This run uses the ASAP7 PDK with modified .lib files. The gates' delay, capacitance and power values were changed, so the results differ from those of the original ASAP7. The other PDK files (.lef, .gds, wire RC) are unchanged.

### src/rtl/cpu_pkg.sv
// rtl/cpu_pkg.sv - shared CPU widths, NOP encoding and fetch fault causes
package cpu_pkg;

    localparam int XLEN = 64;
    localparam int ILEN = 32;

    localparam logic [ILEN-1:0] NOP_INSTR = 32'h00000013;

    typedef enum logic [1:0] {
        FETCH_FAULT_NONE       = 2'd0,
        FETCH_FAULT_MISALIGNED = 2'd1,
        FETCH_FAULT_RANGE      = 2'd2
    } fetch_fault_e;

    function automatic logic is_word_aligned(input logic [XLEN-1:0] addr);
        return addr[1:0] == 2'b00;
    endfunction

endpackage

### src/rtl/fetch_next_pc.sv
// rtl/fetch_next_pc.sv - combinational next-PC, output-slot and fault decision
import cpu_pkg::*;

module fetch_next_pc #(
    parameter int ADDR_WIDTH = 12
) (
    input  logic [63:0] pc,
    input  logic        fault,
    input  logic [1:0]  fault_cause,
    input  logic        halt,
    input  logic        out_valid,
    input  logic        out_ready,
    input  logic        redirect_valid,
    input  logic [63:0] redirect_pc,
    output logic [63:0] pc_next,
    output logic        out_valid_next,
    output logic        capture,
    output logic        fault_next,
    output logic [1:0]  fault_cause_next
);

    logic slot_free;
    logic in_range;

    assign slot_free = !out_valid || out_ready;
    assign in_range  = (pc >> ADDR_WIDTH) == '0;

    always_comb begin
        pc_next          = pc;
        out_valid_next   = out_valid;
        capture          = 1'b0;
        fault_next       = fault;
        fault_cause_next = fault_cause;

        // Once faulted, redirects are ignored; the buffered word may only drain.
        if (redirect_valid && !fault) begin
            out_valid_next = 1'b0;
            if (!is_word_aligned(redirect_pc)) begin
                fault_next       = 1'b1;
                fault_cause_next = FETCH_FAULT_MISALIGNED;
            end else begin
                pc_next = redirect_pc;
            end
        end else if (fault) begin
            if (out_valid && out_ready) begin
                out_valid_next = 1'b0;
            end
        end else if (slot_free && !halt && !in_range) begin
            fault_next       = 1'b1;
            fault_cause_next = FETCH_FAULT_RANGE;
            out_valid_next   = 1'b0;
        end else if (slot_free && !halt) begin
            capture        = 1'b1;
            out_valid_next = 1'b1;
            pc_next        = pc + 64'd4;
        end else if (out_valid && out_ready) begin
            out_valid_next = 1'b0;
        end
    end

endmodule

### src/rtl/fetch_unit.sv
// rtl/fetch_unit.sv - instruction fetch stage: PC, output register and fault state
import cpu_pkg::*;

module fetch_unit #(
    parameter int          ADDR_WIDTH = 12,
    parameter logic [63:0] RESET_PC   = 64'h0
) (
    input  logic                  clk,
    input  logic                  rst,
    output logic [ADDR_WIDTH-1:0] imem_addr,
    input  logic [31:0]           imem_instr,
    input  logic                  redirect_valid,
    input  logic [63:0]           redirect_pc,
    input  logic                  halt,
    output logic                  out_valid,
    input  logic                  out_ready,
    output logic [31:0]           out_instr,
    output logic [63:0]           out_pc,
    output logic                  fault,
    output logic [1:0]            fault_cause
);

    logic [63:0] pc;
    logic [63:0] pc_next;
    logic        out_valid_next;
    logic        capture;
    logic        fault_next;
    logic [1:0]  fault_cause_next;

    assign imem_addr = pc[ADDR_WIDTH-1:0];

    fetch_next_pc #(
        .ADDR_WIDTH(ADDR_WIDTH)
    ) u_next_pc (
        .pc               (pc),
        .fault            (fault),
        .fault_cause      (fault_cause),
        .halt             (halt),
        .out_valid        (out_valid),
        .out_ready        (out_ready),
        .redirect_valid   (redirect_valid),
        .redirect_pc      (redirect_pc),
        .pc_next          (pc_next),
        .out_valid_next   (out_valid_next),
        .capture          (capture),
        .fault_next       (fault_next),
        .fault_cause_next (fault_cause_next)
    );

    always_ff @(posedge clk or posedge rst) begin
        if (rst) begin
            pc          <= RESET_PC;
            out_valid   <= 1'b0;
            out_instr   <= NOP_INSTR;
            out_pc      <= '0;
            fault       <= 1'b0;
            fault_cause <= FETCH_FAULT_NONE;
        end else begin
            pc          <= pc_next;
            out_valid   <= out_valid_next;
            fault       <= fault_next;
            fault_cause <= fault_cause_next;
            // out_instr/out_pc only move on capture, so they stay stable under stall.
            if (capture) begin
                out_instr <= imem_instr;
                out_pc    <= pc;
            end
        end
    end

endmodule

### config.mk
export PLATFORM = asap7
export DESIGN_NAME = fetch_unit
export DESIGN_NICKNAME = d
export VERILOG_FILES = /design/src/rtl/cpu_pkg.sv /design/src/rtl/fetch_next_pc.sv /design/src/rtl/fetch_unit.sv
export SDC_FILE = /design/constraint.sdc
export NUM_CORES = 1
export LEC_CHECK = 0
export BUFFER_PORTS_ARGS = -buffer_cell BUFx2_ASAP7_75t_R
export CAP_MARGIN = 20
export CORE_MARGIN = 2
export CORE_UTILIZATION = 55
export CORNER = TC
export DETAILED_ROUTE_END_ITERATION = 8
export PLACE_DENSITY = 0.91
export SYNTH_ARGS = -nofsm -noshare
export SYNTH_HDL_FRONTEND = slang
export SYNTH_SLANG_ARGS = --single-unit
export TC_NLDM_LIB_FILES = /design/modified/asap7sc7p5t_AO_RVT_TT_nldm_211120.lib /design/modified/asap7sc7p5t_INVBUF_RVT_TT_nldm_220122.lib /design/modified/asap7sc7p5t_OA_RVT_TT_nldm_211120.lib /design/modified/asap7sc7p5t_SIMPLE_RVT_TT_nldm_211120.lib /design/modified/asap7sc7p5t_SEQ_RVT_TT_nldm_220123.lib
### constraint.sdc
# times in ps, capacitances in fF
create_clock -name clk -period 975 [get_ports clk]
set_clock_uncertainty 15 [all_clocks]
set_input_delay 146.25 -clock clk [delete_from_list [all_inputs] [get_ports clk]]
set_output_delay 146.25 -clock clk [all_outputs]
set_load 0.5 [all_outputs]
### asap7_excerpts/config.mk
# Some lines of asap7/config.mk
# The design's config.mk overrides what is set with ?=.
export DONT_USE_CELLS          = *x1p*_ASAP7* *xp*_ASAP7*
export DONT_USE_CELLS          += SDF* ICG*
export PLACE_DENSITY ?= 0.60
export MIN_ROUTING_LAYER       ?= M2
export MIN_CLK_ROUTING_LAYER   ?= M4
export MAX_ROUTING_LAYER       ?= M7
### asap7_excerpts/tech.lef
# Some lines of asap7/lef/asap7_tech_1x_201209.lef
LAYER M2
  TYPE ROUTING ;
  DIRECTION HORIZONTAL ;
  WIDTH 0.018 ;
  PITCH 0.045 0.036 ;
END M2
LAYER M3
  TYPE ROUTING ;
  DIRECTION VERTICAL ;
  PITCH 0.036 ;
  WIDTH 0.018 ;
END M3
LAYER M4
  TYPE ROUTING ;
  DIRECTION HORIZONTAL ;
  PITCH 0.048 ;
  WIDTH 0.024 ;
END M4
LAYER M5
  TYPE ROUTING ;
  DIRECTION VERTICAL ;
  PITCH 0.048 ;
  WIDTH 0.024 ;
END M5
LAYER M6
  TYPE ROUTING ;
  DIRECTION HORIZONTAL ;
  PITCH 0.064 ;
  WIDTH 0.032 ;
END M6
LAYER M7
  TYPE ROUTING ;
  DIRECTION VERTICAL ;
  PITCH 0.064 ;
  WIDTH 0.032 ;
  TYPE ROUTING ;
  DIRECTION VERTICAL ;
END M7
# Some lines of asap7/lef/asap7sc7p5t_28_R_1x_220121a.lef
SITE asap7sc7p5t
  CLASS CORE ;
  SIZE 0.054 BY 0.270 ;
END asap7sc7p5t
### asap7_excerpts/setRC.tcl
# Some lines of asap7/setRC.tcl
# kohm/um and fF/um, for estimates until the routed wires are extracted.
set_layer_rc -layer M2 -resistance 4.62311E-02 -capacitance 1.84542E-01
set_layer_rc -layer M3 -resistance 3.63251E-02 -capacitance 1.53955E-01
set_layer_rc -layer M4 -resistance 2.03083E-02 -capacitance 1.89434E-01
set_layer_rc -layer M5 -resistance 1.93005E-02 -capacitance 1.71593E-01
set_layer_rc -layer M6 -resistance 1.18619E-02 -capacitance 1.76146E-01
set_layer_rc -layer M7 -resistance 1.25311E-02 -capacitance 1.47030E-01
set_wire_rc -signal -resistance 3.23151E-02 -capacitance 1.73323E-01
set_wire_rc -clock -resistance 5.13971E-02 -capacitance 1.44549E-01
### asap7_excerpts/modified/cells.lib
/* Modified .lib (not the original ASAP7 values) */
/* An excerpt, not the whole library; the values are the modified ones that the flow read. Cells:
   for some kinds of gate, the type with the most total area after synthesis of run 1. It also
   covers part of the worst setup path after synthesis of run 1. Some of that path's arcs have their
   delay table, with only the index points near the path's slews and loads. Where several tables fit
   an arc's edges, the slowest sets its delay; tables that set no delay on this path are left out.
   Further tables are examples, with their first few index points only. All files have the units and
   conditions of the first. Everything else is left out. */
/* /design/modified/asap7sc7p5t_AO_RVT_TT_nldm_211120.lib (modified) */
library (asap7sc7p5t_AO_RVT_TT_nldm_211120) {
  delay_model : table_lookup;
  capacitive_load_unit (1,ff);
  leakage_power_unit : "1pW";
  time_unit : "1ps";
  voltage_unit : "1V";
  nom_voltage : 0.7;
  lu_table_template (delay_template_7x7_x1) {
    variable_1 : input_net_transition;
    variable_2 : total_output_net_capacitance;
  }
  cell (AO32x1_ASAP7_75t_R) {
    area : 0.11664;
    leakage_power () {
      value : 113.001;
    }
    pin (Y) {
      direction : output;
      function : "(A1 * A2 * A3) + (B1 * B2)";
      max_capacitance : 46.08;
      timing () {
        related_pin : "A1";
        timing_sense : positive_unate;
        timing_type : combinational;
        cell_rise (delay_template_7x7_x1) {
          index_1 ("5, 10");
          index_2 ("0.72, 1.44");
          values ( \
            "26.8183, 31.2662", \
            "28.3856, 32.8986" \
          );
        }
      }
    }
    pin (A1) {
      direction : input;
      capacitance : 0.472255;
      rise_capacitance : 0.4686;
      fall_capacitance : 0.472255;
    }
    pin (A2) {
      direction : input;
      capacitance : 0.39186;
      rise_capacitance : 0.39186;
      fall_capacitance : 0.388391;
    }
    pin (A3) {
      direction : input;
      capacitance : 0.437407;
      rise_capacitance : 0.437407;
      fall_capacitance : 0.433388;
    }
    pin (B1) {
      direction : input;
      capacitance : 0.416468;
      rise_capacitance : 0.416468;
      fall_capacitance : 0.416455;
    }
    pin (B2) {
      direction : input;
      capacitance : 0.377065;
      rise_capacitance : 0.377065;
      fall_capacitance : 0.371746;
    }
  }
}
/* /design/modified/asap7sc7p5t_INVBUF_RVT_TT_nldm_220122.lib (modified) */
library (asap7sc7p5t_INVBUF_RVT_TT_nldm_211120) {
  lu_table_template (delay_template_7x7_x1) {
    variable_1 : input_net_transition;
    variable_2 : total_output_net_capacitance;
  }
  power_lut_template (power_template_7x7_x1) {
    variable_1 : input_transition_time;
    variable_2 : total_output_net_capacitance;
  }
  cell (BUFx2_ASAP7_75t_R) {
    area : 0.0729;
    leakage_power () {
      value : 139.155;
    }
    pin (Y) {
      direction : output;
      function : "A";
      max_capacitance : 92.16;
      timing () {
        related_pin : "A";
        timing_sense : positive_unate;
        timing_type : combinational;
        cell_fall (delay_template_7x7_x1) {
          index_1 ("20, 40");
          index_2 ("5.76, 11.52, 23.04");
          values ( \
            "25.2922, 33.019, 47.9186", \
            "30.5775, 38.2545, 53.0878" \
          );
        }
      }
    }
    pin (A) {
      direction : input;
      capacitance : 0.635792;
      rise_capacitance : 0.635792;
      fall_capacitance : 0.635734;
    }
  }
  cell (INVx1_ASAP7_75t_R) {
    area : 0.04374;
    leakage_power () {
      value : 82.8773;
    }
    pin (Y) {
      direction : output;
      function : "!A";
      max_capacitance : 46.08;
      timing () {
        related_pin : "A";
        timing_sense : negative_unate;
        timing_type : combinational;
        cell_rise (delay_template_7x7_x1) {
          index_1 ("5, 10, 20");
          index_2 ("0.72, 1.44, 2.88");
          values ( \
            "7.52879, 10.727, 16.9773", \
            "9.4823, 12.6613, 18.8711", \
            "12.6366, 16.6428, 23.0694" \
          );
        }
      }
      internal_power () {
        related_pin : "A";
        rise_power (power_template_7x7_x1) {
          index_1 ("5, 10");
          index_2 ("0.72, 1.44");
          values ( \
            "0.105771, 0.108539", \
            "0.101126, 0.103737" \
          );
        }
      }
    }
    pin (A) {
      direction : input;
      capacitance : 0.737714;
      rise_capacitance : 0.737714;
      fall_capacitance : 0.73738;
    }
  }
}
/* /design/modified/asap7sc7p5t_OA_RVT_TT_nldm_211120.lib (modified) */
library (asap7sc7p5t_OA_RVT_TT_nldm_211120) {
  lu_table_template (delay_template_7x7_x1) {
    variable_1 : input_net_transition;
    variable_2 : total_output_net_capacitance;
  }
  cell (OA21x2_ASAP7_75t_R) {
    area : 0.10206;
    leakage_power () {
      value : 236.503;
    }
    pin (Y) {
      direction : output;
      function : "(A1 * B) + (A2 * B)";
      max_capacitance : 92.16;
      timing () {
        related_pin : "B";
        timing_sense : positive_unate;
        timing_type : combinational;
        when : "(A1 * !A2)";
        cell_rise (delay_template_7x7_x1) {
          index_1 ("10, 20");
          index_2 ("1.44, 2.88");
          values ( \
            "24.0908, 27.9506", \
            "26.494, 30.3476" \
          );
        }
      }
    }
    pin (A1) {
      direction : input;
      capacitance : 0.504762;
      rise_capacitance : 0.497902;
      fall_capacitance : 0.504762;
    }
    pin (A2) {
      direction : input;
      capacitance : 0.532251;
      rise_capacitance : 0.531371;
      fall_capacitance : 0.532251;
    }
    pin (B) {
      direction : input;
      capacitance : 0.521115;
      rise_capacitance : 0.521115;
      fall_capacitance : 0.514251;
    }
  }
}
/* /design/modified/asap7sc7p5t_SIMPLE_RVT_TT_nldm_211120.lib (modified) */
library (asap7sc7p5t_SIMPLE_RVT_TT_nldm_211120) {
  lu_table_template (delay_template_7x7_x1) {
    variable_1 : input_net_transition;
    variable_2 : total_output_net_capacitance;
  }
  power_lut_template (power_template_7x7_x1) {
    variable_1 : input_transition_time;
    variable_2 : total_output_net_capacitance;
  }
  cell (AND2x2_ASAP7_75t_R) {
    area : 0.08748;
    leakage_power () {
      value : 142.297;
    }
    pin (Y) {
      direction : output;
      function : "(A * B)";
      max_capacitance : 92.16;
      timing () {
        related_pin : "A";
        timing_sense : positive_unate;
        timing_type : combinational;
        cell_rise (delay_template_7x7_x1) {
          index_1 ("5, 10");
          index_2 ("1.44, 2.88");
          values ( \
            "22.1724, 26.261", \
            "23.5545, 27.6308" \
          );
        }
      }
      internal_power () {
        related_pin : "B";
        rise_power (power_template_7x7_x1) {
          index_1 ("5, 10, 20");
          index_2 ("1.44, 2.88");
          values ( \
            "0.141829, 0.148249", \
            "0.139089, 0.14544", \
            "0.134155, 0.13784" \
          );
        }
      }
    }
    pin (A) {
      direction : input;
      capacitance : 0.507492;
      rise_capacitance : 0.507492;
      fall_capacitance : 0.493608;
    }
    pin (B) {
      direction : input;
      capacitance : 0.552638;
      rise_capacitance : 0.552326;
      fall_capacitance : 0.552638;
    }
  }
  cell (NAND2x1_ASAP7_75t_R) {
    area : 0.08748;
    leakage_power () {
      value : 100.359;
    }
    pin (Y) {
      direction : output;
      function : "(!A) + (!B)";
      max_capacitance : 46.08;
      timing () {
        related_pin : "B";
        timing_sense : negative_unate;
        timing_type : combinational;
        cell_rise (delay_template_7x7_x1) {
          index_1 ("10, 20, 40");
          index_2 ("0.72, 1.44, 2.88");
          values ( \
            "10.8733, 14.0904, 20.3753", \
            "14.24, 17.9545, 24.2371", \
            "19.0202, 24.0882, 31.9782" \
          );
        }
      }
    }
    pin (A) {
      direction : input;
      capacitance : 0.901067;
      rise_capacitance : 0.901067;
      fall_capacitance : 0.868114;
    }
    pin (B) {
      direction : input;
      capacitance : 0.901201;
      rise_capacitance : 0.899847;
      fall_capacitance : 0.901201;
    }
  }
  cell (NOR2x1_ASAP7_75t_R) {
    area : 0.08748;
    leakage_power () {
      value : 118.991;
    }
    pin (Y) {
      direction : output;
      function : "(!A * !B)";
      max_capacitance : 46.08;
      timing () {
        related_pin : "B";
        timing_sense : negative_unate;
        timing_type : combinational;
        cell_fall (delay_template_7x7_x1) {
          index_1 ("5, 10");
          index_2 ("0.72, 1.44, 2.88, 5.76");
          values ( \
            "10.1149, 13.5101, 20, 32.7444", \
            "12.3228, 15.6967, 22.3649, 35.059" \
          );
        }
      }
    }
    pin (A) {
      direction : input;
      capacitance : 0.86117;
      rise_capacitance : 0.828819;
      fall_capacitance : 0.86117;
    }
    pin (B) {
      direction : input;
      capacitance : 0.874775;
      rise_capacitance : 0.874775;
      fall_capacitance : 0.872651;
    }
  }
  cell (OR3x1_ASAP7_75t_R) {
    area : 0.08748;
    pin (Y) {
      direction : output;
      function : "(A) + (B) + (C)";
      max_capacitance : 46.08;
      timing () {
        related_pin : "C";
        timing_sense : positive_unate;
        timing_type : combinational;
        cell_fall (delay_template_7x7_x1) {
          index_1 ("10, 20, 40, 80");
          index_2 ("1.44, 2.88, 5.76");
          values ( \
            "33.9776, 40.1658, 50.8388", \
            "36.1445, 42.3071, 53.0149", \
            "40.0167, 46.222, 56.8996", \
            "45.6688, 52.0895, 62.9528" \
          );
        }
      }
    }
    pin (A) {
      direction : input;
      capacitance : 0.567849;
      rise_capacitance : 0.567849;
      fall_capacitance : 0.565836;
    }
    pin (B) {
      direction : input;
      capacitance : 0.53094;
      rise_capacitance : 0.520073;
      fall_capacitance : 0.53094;
    }
    pin (C) {
      direction : input;
      capacitance : 0.531214;
      rise_capacitance : 0.519334;
      fall_capacitance : 0.531214;
    }
  }
  cell (OR4x1_ASAP7_75t_R) {
    area : 0.10206;
    leakage_power () {
      value : 143.9;
    }
    pin (Y) {
      direction : output;
      function : "(A) + (B) + (C) + (D)";
      max_capacitance : 46.08;
      timing () {
        related_pin : "D";
        timing_sense : positive_unate;
        timing_type : combinational;
        cell_fall (delay_template_7x7_x1) {
          index_1 ("20, 40");
          index_2 ("1.44, 2.88");
          values ( \
            "45.3732, 52.2343", \
            "48.9095, 55.7359" \
          );
        }
      }
    }
    pin (A) {
      direction : input;
      capacitance : 0.572328;
      rise_capacitance : 0.572328;
      fall_capacitance : 0.568798;
    }
    pin (B) {
      direction : input;
      capacitance : 0.529781;
      rise_capacitance : 0.519431;
      fall_capacitance : 0.529781;
    }
    pin (C) {
      direction : input;
      capacitance : 0.525866;
      rise_capacitance : 0.515548;
      fall_capacitance : 0.525866;
    }
    pin (D) {
      direction : input;
      capacitance : 0.544543;
      rise_capacitance : 0.5326;
      fall_capacitance : 0.544543;
    }
  }
  cell (TIEHIx1_ASAP7_75t_R) {
    area : 0.04374;
    leakage_power () {
      value : 1.72736;
    }
    pin (H) {
      direction : output;
      function : "1";
    }
  }
  cell (XNOR2x2_ASAP7_75t_R) {
    area : 0.16038;
    leakage_power () {
      value : 236.537;
    }
    pin (Y) {
      direction : output;
      function : "(A * B) + (!A * !B)";
      max_capacitance : 92.16;
      timing () {
        related_pin : "A";
        timing_sense : positive_unate;
        timing_type : combinational;
        when : "B";
        cell_rise (delay_template_7x7_x1) {
          index_1 ("5, 10");
          index_2 ("1.44, 2.88, 5.76");
          values ( \
            "18.769, 21.9366, 27.3763", \
            "19.7586, 22.9258, 28.3665" \
          );
        }
      }
    }
    pin (A) {
      direction : input;
      capacitance : 0.894843;
      rise_capacitance : 0.890922;
      fall_capacitance : 0.894843;
    }
    pin (B) {
      direction : input;
      capacitance : 0.86512;
      rise_capacitance : 0.86512;
      fall_capacitance : 0.768908;
    }
  }
}
/* /design/modified/asap7sc7p5t_SEQ_RVT_TT_nldm_220123.lib (modified) */
library (asap7sc7p5t_SEQ_RVT_TT_nldm_220123) {
  lu_table_template (delay_template_7x7) {
    variable_1 : input_net_transition;
    variable_2 : total_output_net_capacitance;
  }
  power_lut_template (passive_power_template_7x1) {
    variable_1 : input_transition_time;
  }
  cell (DFFASRHQNx1_ASAP7_75t_R) {
    area : 0.37908;
    leakage_power () {
      value : 444.375;
    }
    pin (QN) {
      direction : output;
      function : "IQN";
      max_capacitance : 46.08;
      timing () {
        related_pin : "CLK";
        timing_sense : non_unate;
        timing_type : rising_edge;
        cell_rise (delay_template_7x7) {
          index_1 ("5, 10");
          index_2 ("0.72, 1.44, 2.88");
          values ( \
            "57.9532, 63.814, 73.4518", \
            "59.9021, 65.761, 75.4054" \
          );
        }
      }
    }
    pin (CLK) {
      direction : input;
      capacitance : 0.416609;
      rise_capacitance : 0.416609;
      fall_capacitance : 0.414986;
      internal_power () {
        when : "(!D * !RESETN * !SETN * !QN)";
        rise_power (passive_power_template_7x1) {
          index_1 ("5, 10, 20");
          values ( \
            "0.173559, 0.17167, 0.168498" \
          );
        }
      }
    }
    pin (D) {
      direction : input;
      capacitance : 0.505511;
      rise_capacitance : 0.505511;
      fall_capacitance : 0.50288;
    }
    pin (RESETN) {
      direction : input;
      capacitance : 0.665811;
      rise_capacitance : 0.665811;
      fall_capacitance : 0.663592;
    }
    pin (SETN) {
      direction : input;
      capacitance : 0.971505;
      rise_capacitance : 0.969516;
      fall_capacitance : 0.971505;
    }
    ff (IQN,IQNN) {
      clear : "!SETN";
      clocked_on : "CLK";
      next_state : "!D";
      preset : "!RESETN";
    }
  }
}
Results with the modified .lib:
# After elaboration in Yosys (flattened, before gate mapping)
# Index checks and enable logic that the tools add are counted.
dict set report totals {
  ff_bits 164
  in_bits 101
  wordCells 48
  out_inout_bits 112
}
dict set report classes {
  n_reduce_logical 15
  n_addsub 1
  mux 22
  eq_ne 4
}
# cell n
set op_table {}
lappend op_table {{$mux W64} 5}
lappend op_table {{$add A64 B3 Y64 const B} 1}
lappend op_table {{$logic_not A64 Y1} 1}
lappend op_table {{$mux W1} 13}
lappend op_table {{$mux W2} 4}
lappend op_table {{$logic_and A1 B1 Y1} 4}
lappend op_table {{$logic_not A1 Y1} 4}
lappend op_table {{$ne A2 B1 Y1 const B} 2}
lappend op_table {{$ne A2 B2 Y1 const B} 2}
lappend op_table {{$reduce_and A4 Y1} 1}
lappend op_table {{$reduce_bool A2 Y1} 2}
lappend op_table {{$reduce_and A3 Y1} 1}
lappend op_table {{$logic_not A2 Y1} 1}
lappend op_table {{$logic_or A1 B1 Y1} 1}

# Depth between registers and ports, before layout
# Gate-level depths: netlist of run 1.
dict set report depth {
  ltp_word 7
  ltp_mapped 8
  ltp_nobuf 6
}

# Modules after synthesis
# A second synthesis of run 1 with hierarchy kept.
dict set report hier_totals {
  hier_cells 800
  hier_area_um2 114.890
}
# mod area_each_um2 cells_per_inst instances seq_area_each_um2
set by_module_without_submodules {}
lappend by_module_without_submodules {fetch_unit 94.406 587 1 62.169}
lappend by_module_without_submodules {fetch_next_pc 20.485 213 1 0.000}

# Least setup slack after synthesis of run 1
# Ideal clock, no wire load.
dict set report synth_timing {
  kind {in2reg}
  from {in out_ready}
  to {reg out_instr[0]}
  arrival_time_ps 388.8
  path_buffers 2
  stages 8
  required_ps 938.7
  setup_time_ps 21.3
  path_slack_ps 550.0
  cell_sequence {NOR2x1 > OR3x1 > OR4x1 > OR3x1 > BUFx2 > BUFx2 > NAND2x1 > OA21x2}
}
dict set report synth_via {
  elab_chain_len 6
  word_cells_on_any_way 7
  cone_classes {4 x mux; 3 x reduce/logical}
}
# item line_no
set synth_lines {}
lappend synth_lines {{start: declaration} fetch_unit.sv:16} ;# input logic out_ready,
lappend synth_lines {{$logic_or A1 B1 Y1 (*)} fetch_next_pc.sv:25} ;# assign slot_free = !out_valid || out_ready;
lappend synth_lines {{$logic_and A1 B1 Y1 (*)} {fetch_next_pc.sv:48, fetch_next_pc.sv:52}}
lappend synth_lines {{$mux W1 / $logic_and A1 B1 Y1 (equally long branches)} {fetch_next_pc.sv:52, fetch_next_pc.sv:48}}
lappend synth_lines {{$mux W1 (*)} fetch_next_pc.sv:48} ;# end else if (slot_free && !halt && !in_range) begin
lappend synth_lines {{$mux W1 (*)} fetch_next_pc.sv:44} ;# end else if (fault) begin
lappend synth_lines {{$mux W1 (*)} fetch_next_pc.sv:36} ;# if (redirect_valid && !fault) begin
lappend synth_lines {{end signal: assignment} fetch_unit.sv:65} ;# out_instr <= imem_instr;
lappend synth_lines {{end: declaration} fetch_unit.sv:17} ;# output logic [31:0] out_instr,
# Mark *: on every way between the ends. The rest lies on a longest branch, timed or not.
# A chain may end at the register's enable or synchronous reset.

# Worst setup path after layout of run 1
dict set report layout_timing {
  from {reg fault}
  to {reg pc[2]}
}
dict set report layout_via {
  elab_chain_len 4
  word_cells_on_any_way 8
  cone_classes {3 x eq/ne; 1 x mux; 4 x reduce/logical}
}
# item line_no
set layout_lines {}
lappend layout_lines {{start: declaration} fetch_unit.sv:19} ;# output logic fault,
lappend layout_lines {{start signal: assignment} fetch_unit.sv:61} ;# fault <= fault_next;
lappend layout_lines {{$logic_not A1 Y1} fetch_next_pc.sv:36}
lappend layout_lines {{$logic_and A1 B1 Y1} fetch_next_pc.sv:36}
lappend layout_lines {{$ne A2 B2 Y1 (no source line) (tied with other cells)} n/a}
lappend layout_lines {{$reduce_and A4 Y1 (no source line)} n/a}
lappend layout_lines {{end signal: assignment} fetch_unit.sv:59} ;# pc <= pc_next;
lappend layout_lines {{end: declaration} fetch_unit.sv:23} ;# logic [63:0] pc;
# Several ways; a longest one is shown, not always the timed one.

# Cells and area after synthesis of run 1, for the excerpt's cell types
# cell_type n area_um2
set synth_cell_usage {}
lappend synth_cell_usage {DFFASRHQNx1 164 62.169}
lappend synth_cell_usage {INVx1 160 6.998}
lappend synth_cell_usage {AND2x2 60 5.249}
lappend synth_cell_usage {AO32x1 43 5.016}
lappend synth_cell_usage {OA21x2 49 5.001}
lappend synth_cell_usage {BUFx2 68 4.957}
lappend synth_cell_usage {NAND2x1 54 4.724}
lappend synth_cell_usage {NOR2x1 22 1.925}
lappend synth_cell_usage {OR4x1 12 1.225}
lappend synth_cell_usage {OR3x1 13 1.137}
lappend synth_cell_usage {XNOR2x2 1 0.160}
lappend synth_cell_usage {TIEHIx1 1 0.044}
lappend synth_cell_usage {{types not in the excerpt (17)} 129 13.297}
lappend synth_cell_usage {total 776 111.902}

# Worst setup path after synthesis of run 1, arc by arc
# Ideal clock, no wire load.
dict set report synth_launch {
  kind {in2reg}
  input_arrival_ps 146.2
}
# cell_type pins edge_in_out input_slew_ps fanout load_fF arc_delay_ps
set synth_path_arcs {}
lappend synth_path_arcs {NOR2x1 B->Y rise->fall 0.0 4 2.64 16.6}
lappend synth_path_arcs {OR3x1 C->Y fall->fall 36.9 3 2.29 43.1}
lappend synth_path_arcs {OR4x1 D->Y fall->fall 23.4 2 1.59 46.7}
lappend synth_path_arcs {OR3x1 C->Y fall->fall 21.0 5 3.18 43.6}
lappend synth_path_arcs {BUFx2 A->Y fall->fall 29.1 10 6.36 28.5}
lappend synth_path_arcs {BUFx2 A->Y fall->fall 20.5 10 6.80 26.8}
lappend synth_path_arcs {NAND2x1 B->Y fall->rise 21.4 1 0.52 13.5}
lappend synth_path_arcs {OA21x2 B->Y rise->rise 18.8 1 0.51 23.7}
dict set report synth_capture {
  arrival_time_ps 388.8
  required_ps 938.7
  path_slack_ps 550.0
}

Results with the modified .lib:
==> results of run 1 <==
## metrics by stage
| stage | area, um^2 | setup slack (ps) | instances |
|---|---|---|---|
| 6_report | 139 | 395 | 1221 |
| 5_1_grt | 139 | 382 | 1221 |
| 4_1_cts | 139 | 414 | 1221 |
| 3_5_place_dp | 133 | 373 | 1189 |
| 3_3_place_gp | 133 | 382 | 1189 |
| 2_1_floorplan | 119 | 180 | 939 |
## report_power, final
group	total, W	internal [W]	switching, W
Clock	0.000151	0.0000641	0.0000871
Combinational	0.0000202	0.00000631	0.0000138
Sequential	0.0000904	0.0000885	0.00000181
Total	0.000262	0.000159	0.000103
## cells in the mapped netlist
| library cell | number | area share |
|---|---|---|
| OR2x2 | 5 | 0.0039 |
| OR3x2 | 1 | 0.00091 |
| OAI22x1 | 1 | 0.0013 |
| AO32x1 | 43 | 0.045 |
| NOR3x2 | 1 | 0.0026 |
| BUFx2 | 68 | 0.044 |
| OR4x1 | 12 | 0.011 |
| NAND3x1 | 1 | 0.0014 |
| AOI22x1 | 8 | 0.010 |
| OR3x1 | 13 | 0.010 |
| AO21x1 | 47 | 0.037 |
| OAI21x1 | 5 | 0.0052 |
| NAND2x1 | 54 | 0.042 |
| NOR2x1 | 22 | 0.017 |
| OR5x1 | 4 | 0.0042 |
| OA211x2 | 1 | 0.0010 |
| AOI21x1 | 8 | 0.0083 |
| AND3x1 | 23 | 0.018 |
| AND4x1 | 14 | 0.013 |
| TIEHIx1 | 1 | 0.00039 |
| AND2x2 | 60 | 0.047 |
| DFFASRHQNx1 | 164 | 0.56 |
| AO22x1 | 2 | 0.0023 |
| BUFx3 | 1 | 0.00078 |
| INVx1 | 160 | 0.063 |
| AND5x1 | 3 | 0.0031 |
| NOR3x1 | 4 | 0.0057 |
| OA21x2 | 49 | 0.045 |
| XNOR2x2 | 1 | 0.0014 |
## per-layer routing
| layer | vias up | GRT usage | wire length [um] |
|---|---|---|---|
| M7 | - | 0 | 0 |
| M6 | 0 | 0 | 0 |
| M5 | 2 | 0.0346 | 134 |
| M4 | 130 | 0.0457 | 436 |
| M3 | 787 | 0.180 | 1260 |
| M2 | 4372 | 0.212 | 870 |
| M1 | 2978 | - | - |
## path summary, 6_finish.rpt
kind	slack, ps	endpoint	depth (start not counted)	start
worst min-delay path	53	fault_cause[1]	1	fault_cause[1]
worst min register to register	53	fault_cause[1]	1	fault_cause[1]
min in group asynchronous	95	out_pc[52]	3	rst
max in group asynchronous	725	out_instr[1]	3	rst
worst max-delay path	395	pc[2]	4	fault
worst max register to register	395	pc[2]	4	fault
## critical path, delay by kind of cell (launching register included)
family	cells	cell delay [ps]
compound gates	1	63
simple gates	3	356
flops	1	116
## sequential cells by signal (all words and copies together) (netlist names)
register / cells
fault: 1
pc: 64
out_valid: 1
out_instr: 32
fault_cause: 2
out_pc: 64
## cell type report
cell class | count | area (um^2)
clock inverter | 12 | 1.68
fill | 954 | 60.1
tap | 104 | 3.03
sequential | 164 | 62.2
tie | 164 | 7.17
timing repair buffer | 215 | 15.8
inverter | 160 | 7.04
multi-input combinational | 382 | 37.7
clock buffer | 20 | 4.68
## cell families (layout without fill, tap and decap cells)
| kind of cell | count (synthesis) | after routing | share of synthesized area |
|---|---|---|---|
| compound gates | 164 | 164 | 0.155 |
| other cells | 1 | 164 | 0.000391 |
| buf+inv | 229 | 407 | 0.108 |
| xor+xnor | 1 | 1 | 0.00143 |
| flops | 164 | 164 | 0.556 |
| simple gates | 217 | 217 | 0.180 |
==> results.md, run 1 <==
- Worst-margin pin slew: roughly 270 ps
- Total gr overflow: 0
- Core Box Area: 199 um^2
- Root buffer cell: BUFx4
- Final setup fails: 0
- RSZ-0062 raised after global routing: false
- Max Freq: 1720 MHz
- Largest net degree at the start of global routing: 165
- WL per Instance: 2.21 um
- Crit Path Class: flip-flop to flip-flop
- Worst path slowest cell: NAND2x1
- # IOs: 213
- Vias in the first global route: 7337
- Ant diodes: 0
- TritonCTS buffer count: 17
- Residual DRC: 0
- CTS Sinks: 164
- Max incr delay on CP: 141 ps
- FF+latch count, synth: 164
- Commonest cells after routing, fill and taps aside: BUFx2 (212), DFFASRHQNx1 (164), TIEHIx1 (164)
- CP Data Arrival Time: approximately 610 ps
- Nature of the critical path endpoint: flip-flop
- Area Growth Syn to Fin: 24.5%
- DR pass1 iterations: 4
- Leakage: 137 nW
- Worst-path fanout max: 24
- Most common cell after layout, fill and taps aside: BUFx2
- Synth unique cells: 29
- Die width: 18.3 um
- Vias/cell: 6.77
- Die H: between 15 and 20 um
- Status: completed
- Post_cts resized: 0
- Row cnt: 52
- ANT nets after route: 0
- Most common cell on crit path: NAND2x1
- Worst Setup Start Kind: flip-flop
- Slew Limit Fails: 0
- YS warnings: 1
- Max-cap viol count: 0
- Sequential fraction of the synthesis area: 0.556
- DR iter-0 viols: about 260
- Fin crit period: 580 ps
- Gpl congestion: 0.571
- Global-route wire length before repair: 4130 um
- CP cell instances: NAND2x1 > NAND2x1 > NAND2x1 > AO22x1
- Overall power: 0.000262 W
- Hold-fix buffers, CTS: 0
- Final nets: about 1200
- Syn avg cell area: between 0.1 and 0.15 um^2
- Worst EP required: between 1000 and 1500 ps
- Final core occ: 0.698
- Setup Fix Bufs, Post-CTS: 0
- Layout cell share with drive strength beyond 1: 0.329
- Clock Latency Late Sink: 70 ps
- Port bufs: 212
- Maximum vdd ir drop: about 1.2 mV
- H-tree depth: 4
- Die area: 334 um^2
- Starting density of the core: 0.561
- Routed wire length: 2700 um
- CTS tree: built
- Tcrit/Tclk final: 0.595
- Maximum clock path buffer count: 2
- Mapped Area: 112 um^2
- GRT Resource Usage Total: 0.0955
- Slew headroom: 0.160
- Final Hold Fails: 0
- Via count: 8269
- Hpwl dp: 1990 um
- HP Class: flip-flop to flip-flop
- Cells after Synth: 776
- Clock-pin slew on the worst setup and hold paths: between 10 and 15 ps
- Final hold slack: approximately 53 ps
- Setup TNS: 0 ps
- Pwr per Cell Area: approximately 1900 nW/um^2
Power figures use the tool's default switching activity.
==> run 2: changes to the inputs <==
--- a/config.mk
+++ b/config.mk
@@ -5,10 +5,11 @@
 export SDC_FILE = /design/constraint.sdc
 export NUM_CORES = 1
 export LEC_CHECK = 0
+export ABC_AREA = 1
 export BUFFER_PORTS_ARGS = -buffer_cell BUFx2_ASAP7_75t_R
 export CAP_MARGIN = 20
 export CORE_MARGIN = 2
-export CORE_UTILIZATION = 55
+export CORE_UTILIZATION = 56
 export CORNER = TC
 export DETAILED_ROUTE_END_ITERATION = 8
 export PLACE_DENSITY = 0.91
==> constraint.sdc (replaced) <==
# times in ps, capacitances in fF
create_clock -name clk -period 551 [get_ports clk]
set_clock_uncertainty 15 [all_clocks]
set_input_delay 82.65 -clock clk [delete_from_list [all_inputs] [get_ports clk]]
set_output_delay 82.65 -clock clk [all_outputs]
set_load 0.5 [all_outputs]
Results with the modified .lib:
==> results.md, run 2 <==
- Fin crit period: 537 ps
- Die area: 380 um^2
- Global-route wire length before repair: 4650 um
- Worst Setup Start Kind: flip-flop
- Post-synthesis xor/xnor area fraction: 0.0251
- Leakage: 149 nW
- Clock Latency Late Sink: 75 ps
- Synth top area cells: DFFASRHQNx1 (46%), NAND2x1 (9.7%), OAI21x1 (7.4%)
- Layout cell share with drive strength beyond 1: 0.271
- R2r worst-path depth: 11
- Final setup fails: 0
- Top delay family on crit path: buffers and inverters
- Top post-synthesis cells by count: INVx1 (187), DFFASRHQNx1 (164), NAND2x1 (150)
- Root buffer cell: BUFx4
- Vias in the first global route: 8803
- Multi-input logic area: between 50 and 60 um^2
- Sequential fraction of the synthesis area: 0.462
- Largest net degree at the start of global routing: around 100
- Tcrit/Tclk final: 0.975
- Syn avg cell area: 0.132 um^2
- FF+latch count, synth: 164
- CTS tree: built
- Cells after Synth: 1022
- ANT nets after route: 0
- Final core occ: 0.698
- GRT Resource Usage Total: 0.0935
- Area share of fa/ha/maj cells after synthesis: 0
- CP cell instances: BUFx3 > AND2x2 > INVx2 > BUFx3 > AND2x2 > OAI21x1 > NAND3x1 > BUFx10 > INVx2 > NAND2x1 > OAI21x1
- Worst R2R Setup Slack: 14 ps
- Hold-fix buffers, CTS: 0
- Maximum clock path buffer count: 2
- DP Cell Count: 1463
- YS warnings: 1
- Routed wire length: 2980 um
- WL per Instance: around 2 um
- Gpl congestion: 0.559
- Maximum vdd ir drop: 1.85 mV
- Total gr overflow: 0
- Final nets: roughly 1500
- Synth unique cells: 29
- Design area: ~160 um^2
- Die width: 19.5 um
- Crit Path Class: flip-flop to flip-flop
- Worst-margin pin slew: between 300 and 400 ps
- CP Data Arrival Time: 582 ps
- Setup Fix Bufs, Post-CTS: 0
- Slew headroom: 0.00851
- FF-to-FF Start: fault
- Area Growth Syn to Fin: 21.0%
- Register area: 62.2 um^2
- Via count: 9576
- Nature of the critical path endpoint: flip-flop
- Placed Instance Area: between 150 and 200 um^2
- Worst EP required: approximately 600 ps
- Async set or reset register ratio after synthesis: 1.00
- Simple-gate share of the synthesized area: 0.279
- Yosys top cell area share: 0.462
- Fill cells: 1182
- Die H: 19.5 um
- Mapped Area: around 130 um^2
- Largest regs: out_pc: 64 flops, pc: 64 flops, out_instr: 32 flops
- Finished Layout Cells: 1494
- CTS Sinks: ~160
- Post-synthesis compound-gate area fraction: 0.141
- Max Freq: between 1500 and 2000 MHz
- CP Buf/Inv Count: 5
- Most common cell in the netlist: INVx1
- Most common cell after layout, fill and taps aside: BUFx2
- Worst-path fanout max: 101
- Residual DRC: 0
- Overall power: 0.000551 W
- Final Hold Fails: 0
- Main combinational cell family by area after synthesis: simple AND/OR/NAND/NOR gates
- Max-cap viol count: 0
- Pwr per Cell Area: 3380 nW/um^2
- Clock-pin slew on the worst setup and hold paths: about 15 ps
- Area leader, netlist: DFFASRHQNx1
- Worst path slowest cell: INVx2
- Slew Limit Fails: 0
- Port bufs: 212
- Hpwl dp: 2290 um
- Top FF cell, synth: DFFASRHQNx1
- DR iter-0 viols: 223
- # IOs: 213
- Setup TNS: 0 ps
- Status: completed
- Ant diodes: 0
- Core Box Area: 234 um^2
- DR pass1 iterations: 4
- R2R Path End: pc[16]
- Row cnt: 56
- Post_cts resized: 0
- Vias/cell: 6.41
- RSZ-0062 raised after global routing: false
- Starting density of the core: 0.577
- H-tree depth: 4
- HP Class: input pin to async pin
- TritonCTS buffer count: 17
- Commonest cells after routing, fill and taps aside: BUFx2 (212), INVx1 (186), DFFASRHQNx1 (164), TIEHIx1 (164), NAND2x1 (150)
- Max incr delay on CP: between 60 and 70 ps
## run 2: cell types whose count changed after synthesis, moves of 15 or more
| cell | previous run | this run |
|---|---|---|
| OA21x2 | 49 | 14 |
| NOR2x1 | 22 | 95 |
| XOR2x2 | 0 | 19 |
| NAND2x1 | 54 | 150 |
| AND3x1 | 23 | 63 |
| AO32x1 | 43 | 1 |
| INVx1 | 160 | 187 |
| BUFx2 | 68 | 47 |
| OAI21x1 | 5 | 85 |
| AO21x1 | 47 | 62 |
## run 2: layer usage
layer | global-route usage | routed length, um
M7 | 0 | 0
M6 | 0 | 0
M5 | 0.0330 | 148
M4 | 0.0356 | 392
M3 | 0.178 | 1380
M2 | 0.214 | 1050
## run 2: layout make-up
type / count / area share
sequential: 164 / 0.382
tie: 164 / 0.0440
clock buffer: 23 / 0.0291
clock inverter: 8 / 0.00501
inverter: 189 / 0.0512
timing repair buffer: 222 / 0.102
tap: 112 / 0.0201
multi-input combinational: 612 / 0.367
## run 2: worst max path at each step
stage	end	slack, ps	from	cells past startpoint
after floorplan	out_instr[0]	135	rst	1
after global placement	pc[28]	86	redirect_valid	9
after detailed placement	pc[59]	84	redirect_valid	9
after CTS	pc[16]	113	fault	9
after global routing	pc[16]	7	fault	11
final	pc[16]	14	fault	11
## run 2: logic make-up (layout without fill, tap and decap cells)
logic type             Yosys count  in the layout
AND/OR/NAND/NOR                411            411
AO/OA/AOI/OAI                  180            180
XOR/XNOR                        21             21
other                            1            164
flip-flops                     164            164
buffers and inverters          245            442
## run 2: worst reg2reg max path: stages, from the launching register on
cell,delay (ps)
DFFASRHQNx1,63
BUFx3,38
AND2x2,42
INVx2,12
BUFx3,37
AND2x2,36
OAI21x1,17
NAND3x1,21
BUFx10,29
INVx2,166
NAND2x1,38
OAI21x1,16
## run 2: metrics by stage
step,setup slack [ps],hold slack (ps)
finish,13.7,11.0
global route,7.22,11.9
CTS,113,14.3
detailed placement,84.0,54.8
global placement,86.1,53.1
floorplan,135,50.4
## run 2: where the power goes
group	leakage, nW	total [W]	switching (W)	internal, W
combinational	103	0.000108	0.0000663	0.0000418
clock	8.91	0.000251	0.000143	0.000108
sequential	37.6	0.000192	0.0000311	0.000161
==> run 3: changes to the inputs <==
--- a/config.mk
+++ b/config.mk
@@ -12,7 +12,8 @@
 export CORE_UTILIZATION = 56
 export CORNER = TC
 export DETAILED_ROUTE_END_ITERATION = 8
-export PLACE_DENSITY = 0.91
+export PLACE_DENSITY = 0.89
+export SETUP_SLACK_MARGIN = 20.0
 export SYNTH_ARGS = -nofsm -noshare
 export SYNTH_HDL_FRONTEND = slang
 export SYNTH_SLANG_ARGS = --single-unit
Results with the modified .lib:
==> results.md, run 3 (synthesis gave the netlist of run 2 again) <==
- Multi-input logic area: between 50 and 60 um^2
- Largest net degree at the start of global routing: 109
- Die width: 19.5 um
- Via count: 9680
- # IOs: 213
- DR iter-0 viols: 357
- Die area: 380 um^2
- Tcrit/Tclk final: 0.809
- Fill cells: between 1000 and 1500
- Pwr per Cell Area: 3380 nW/um^2
- Leakage: 149 nW
- Worst-margin pin slew: 169 ps
- Slew Limit Fails: 0
- Root buffer cell: BUFx4
- Max Freq: about 2200 MHz
- Most common cell after layout, fill and taps aside: BUFx2
- Vias/cell: 6.48
- HP Class: input pin to flip-flop
- Maximum vdd ir drop: 2.11 mV
- H-tree depth: 4
- Die H: 19.5 um
- Vias in the first global route: 8669
- Maximum clock path buffer count: 2
- Register area: 62.2 um^2
- Slew headroom: 0.472
- Largest regs: out_pc: 64 flops, pc: 64 flops, out_instr: 32 flops
- CP Data Arrival Time: roughly 500 ps
- Crit Path Class: flip-flop to flip-flop
- Residual DRC: 0
- Clock-pin slew on the worst setup and hold paths: roughly 15 ps
- Global-route wire length before repair: 4630 um
- Post_cts resized: 0
- Setup TNS: 0 ps
- CTS Sinks: 164
- Routed wire length: 2970 um
- Hold-fix buffers, CTS: 0
- Hpwl dp: 2310 um
- WL per Instance: 1.99 um
- Fin crit period: between 400 and 500 ps
- Final setup fails: 0
- Area Growth Syn to Fin: 21.1%
- Gpl congestion: 0.550
- Ant diodes: 0
- Layout cell share with drive strength beyond 1: 0.271
- Worst Setup Start Kind: flip-flop
- Final nets: ~1500
- RSZ-0062 raised after global routing: false
- Setup Fix Bufs, Post-CTS: 0
- Total gr overflow: 0
- ANT nets after route: 0
- Commonest cells after routing, fill and taps aside: BUFx2 (212), INVx1 (186), DFFASRHQNx1 (164), TIEHIx1 (164), NAND2x1 (150)
- CTS tree: built
- Starting density of the core: 0.577
- Row cnt: 56
- Worst-path fanout max: roughly 110
- DP Cell Count: 1463
- Finished Layout Cells: 1494
- Status: completed
- Clock Latency Late Sink: 69 ps
- Nature of the critical path endpoint: flip-flop
- Max-cap viol count: 0
- Core Box Area: between 200 and 250 um^2
- Final hold slack: 15.9 ps
- TritonCTS buffer count: 17
- Worst EP required: 596 ps
- Final Hold Fails: 0
- DR pass1 iterations: 4
- GRT Resource Usage Total: 0.0928
- Port bufs: 212
run 3: changes by cell type in the layout (fill, tap and decap cells not counted), sizes merged:
cell,before,now
CKINVDC,0,1
INV,197,196
run 3: area by class of cell:
cell class	count	share of cell area
Clock inverter	8	0.00626
Sequential cell	164	0.381
Timing Repair Buffer	222	0.102
Tap cell	112	0.0200
Multi-Input combinational cell	612	0.367
Clock buffer	23	0.0291
Tie cell	164	0.0440
Inverter	189	0.0511
run 3: critical path, cell delays in order (launching register included):
cell	delay (ps)
DFFASRHQNx1	94
NAND2x1	31
NOR2x1	20
NAND2x1	16
NOR2x1	25
NAND2x2	22
NOR2x2	16
BUFx3	35
NAND2x2	23
BUFx6f	46
NOR2x1	32
AO21x2	37
run 3: stage by stage:
| step | setup WS [ps] | util | total power [W] | instance area, um^2 |
|---|---|---|---|---|
| final | 105 | 0.698 | 0.000551 | 163 |
| after global routing | 90.6 | 0.698 | 0.000574 | 163 |
| after CTS | 112 | 0.698 | 0.000552 | 163 |
| after detailed placement | 99.6 | 0.674 | 0.000302 | 157 |
| after global placement | 99.0 | 0.674 | 0.000300 | 157 |
| after floorplan | 135 | - | 0.000279 | 142 |
run 3: path summary, 6_finish.rpt:
path                                 start  cells past startpoint  slack [ps]        endpoint
min                        redirect_pc[30]                      3          16          pc[30]
max in group asynchronous              rst                      3         380          pc[48]
min reg2reg                 fault_cause[1]                      1          53  fault_cause[1]
max reg2reg                         pc[37]                     11         105      out_pc[10]
min in group asynchronous              rst                      2          16      out_pc[49]
max                                 pc[37]                     11         105      out_pc[10]
run 3: routing by layer:
| metal | global-route usage | routed length, um |
|---|---|---|
| M4 | 0.0359 | 388 |
| M7 | 0 | 0 |
| M2 | 0.211 | 1030 |
| M3 | 0.182 | 1420 |
| M5 | 0.0271 | 135 |
| M6 | 0 | 0 |
run 3: where the power goes:
part | total, W | internal, W | switching (W)
logic | 0.000108 | 0.0000416 | 0.0000660
clock network | 0.000251 | 0.000107 | 0.000143
registers | 0.000192 | 0.000161 | 0.0000309
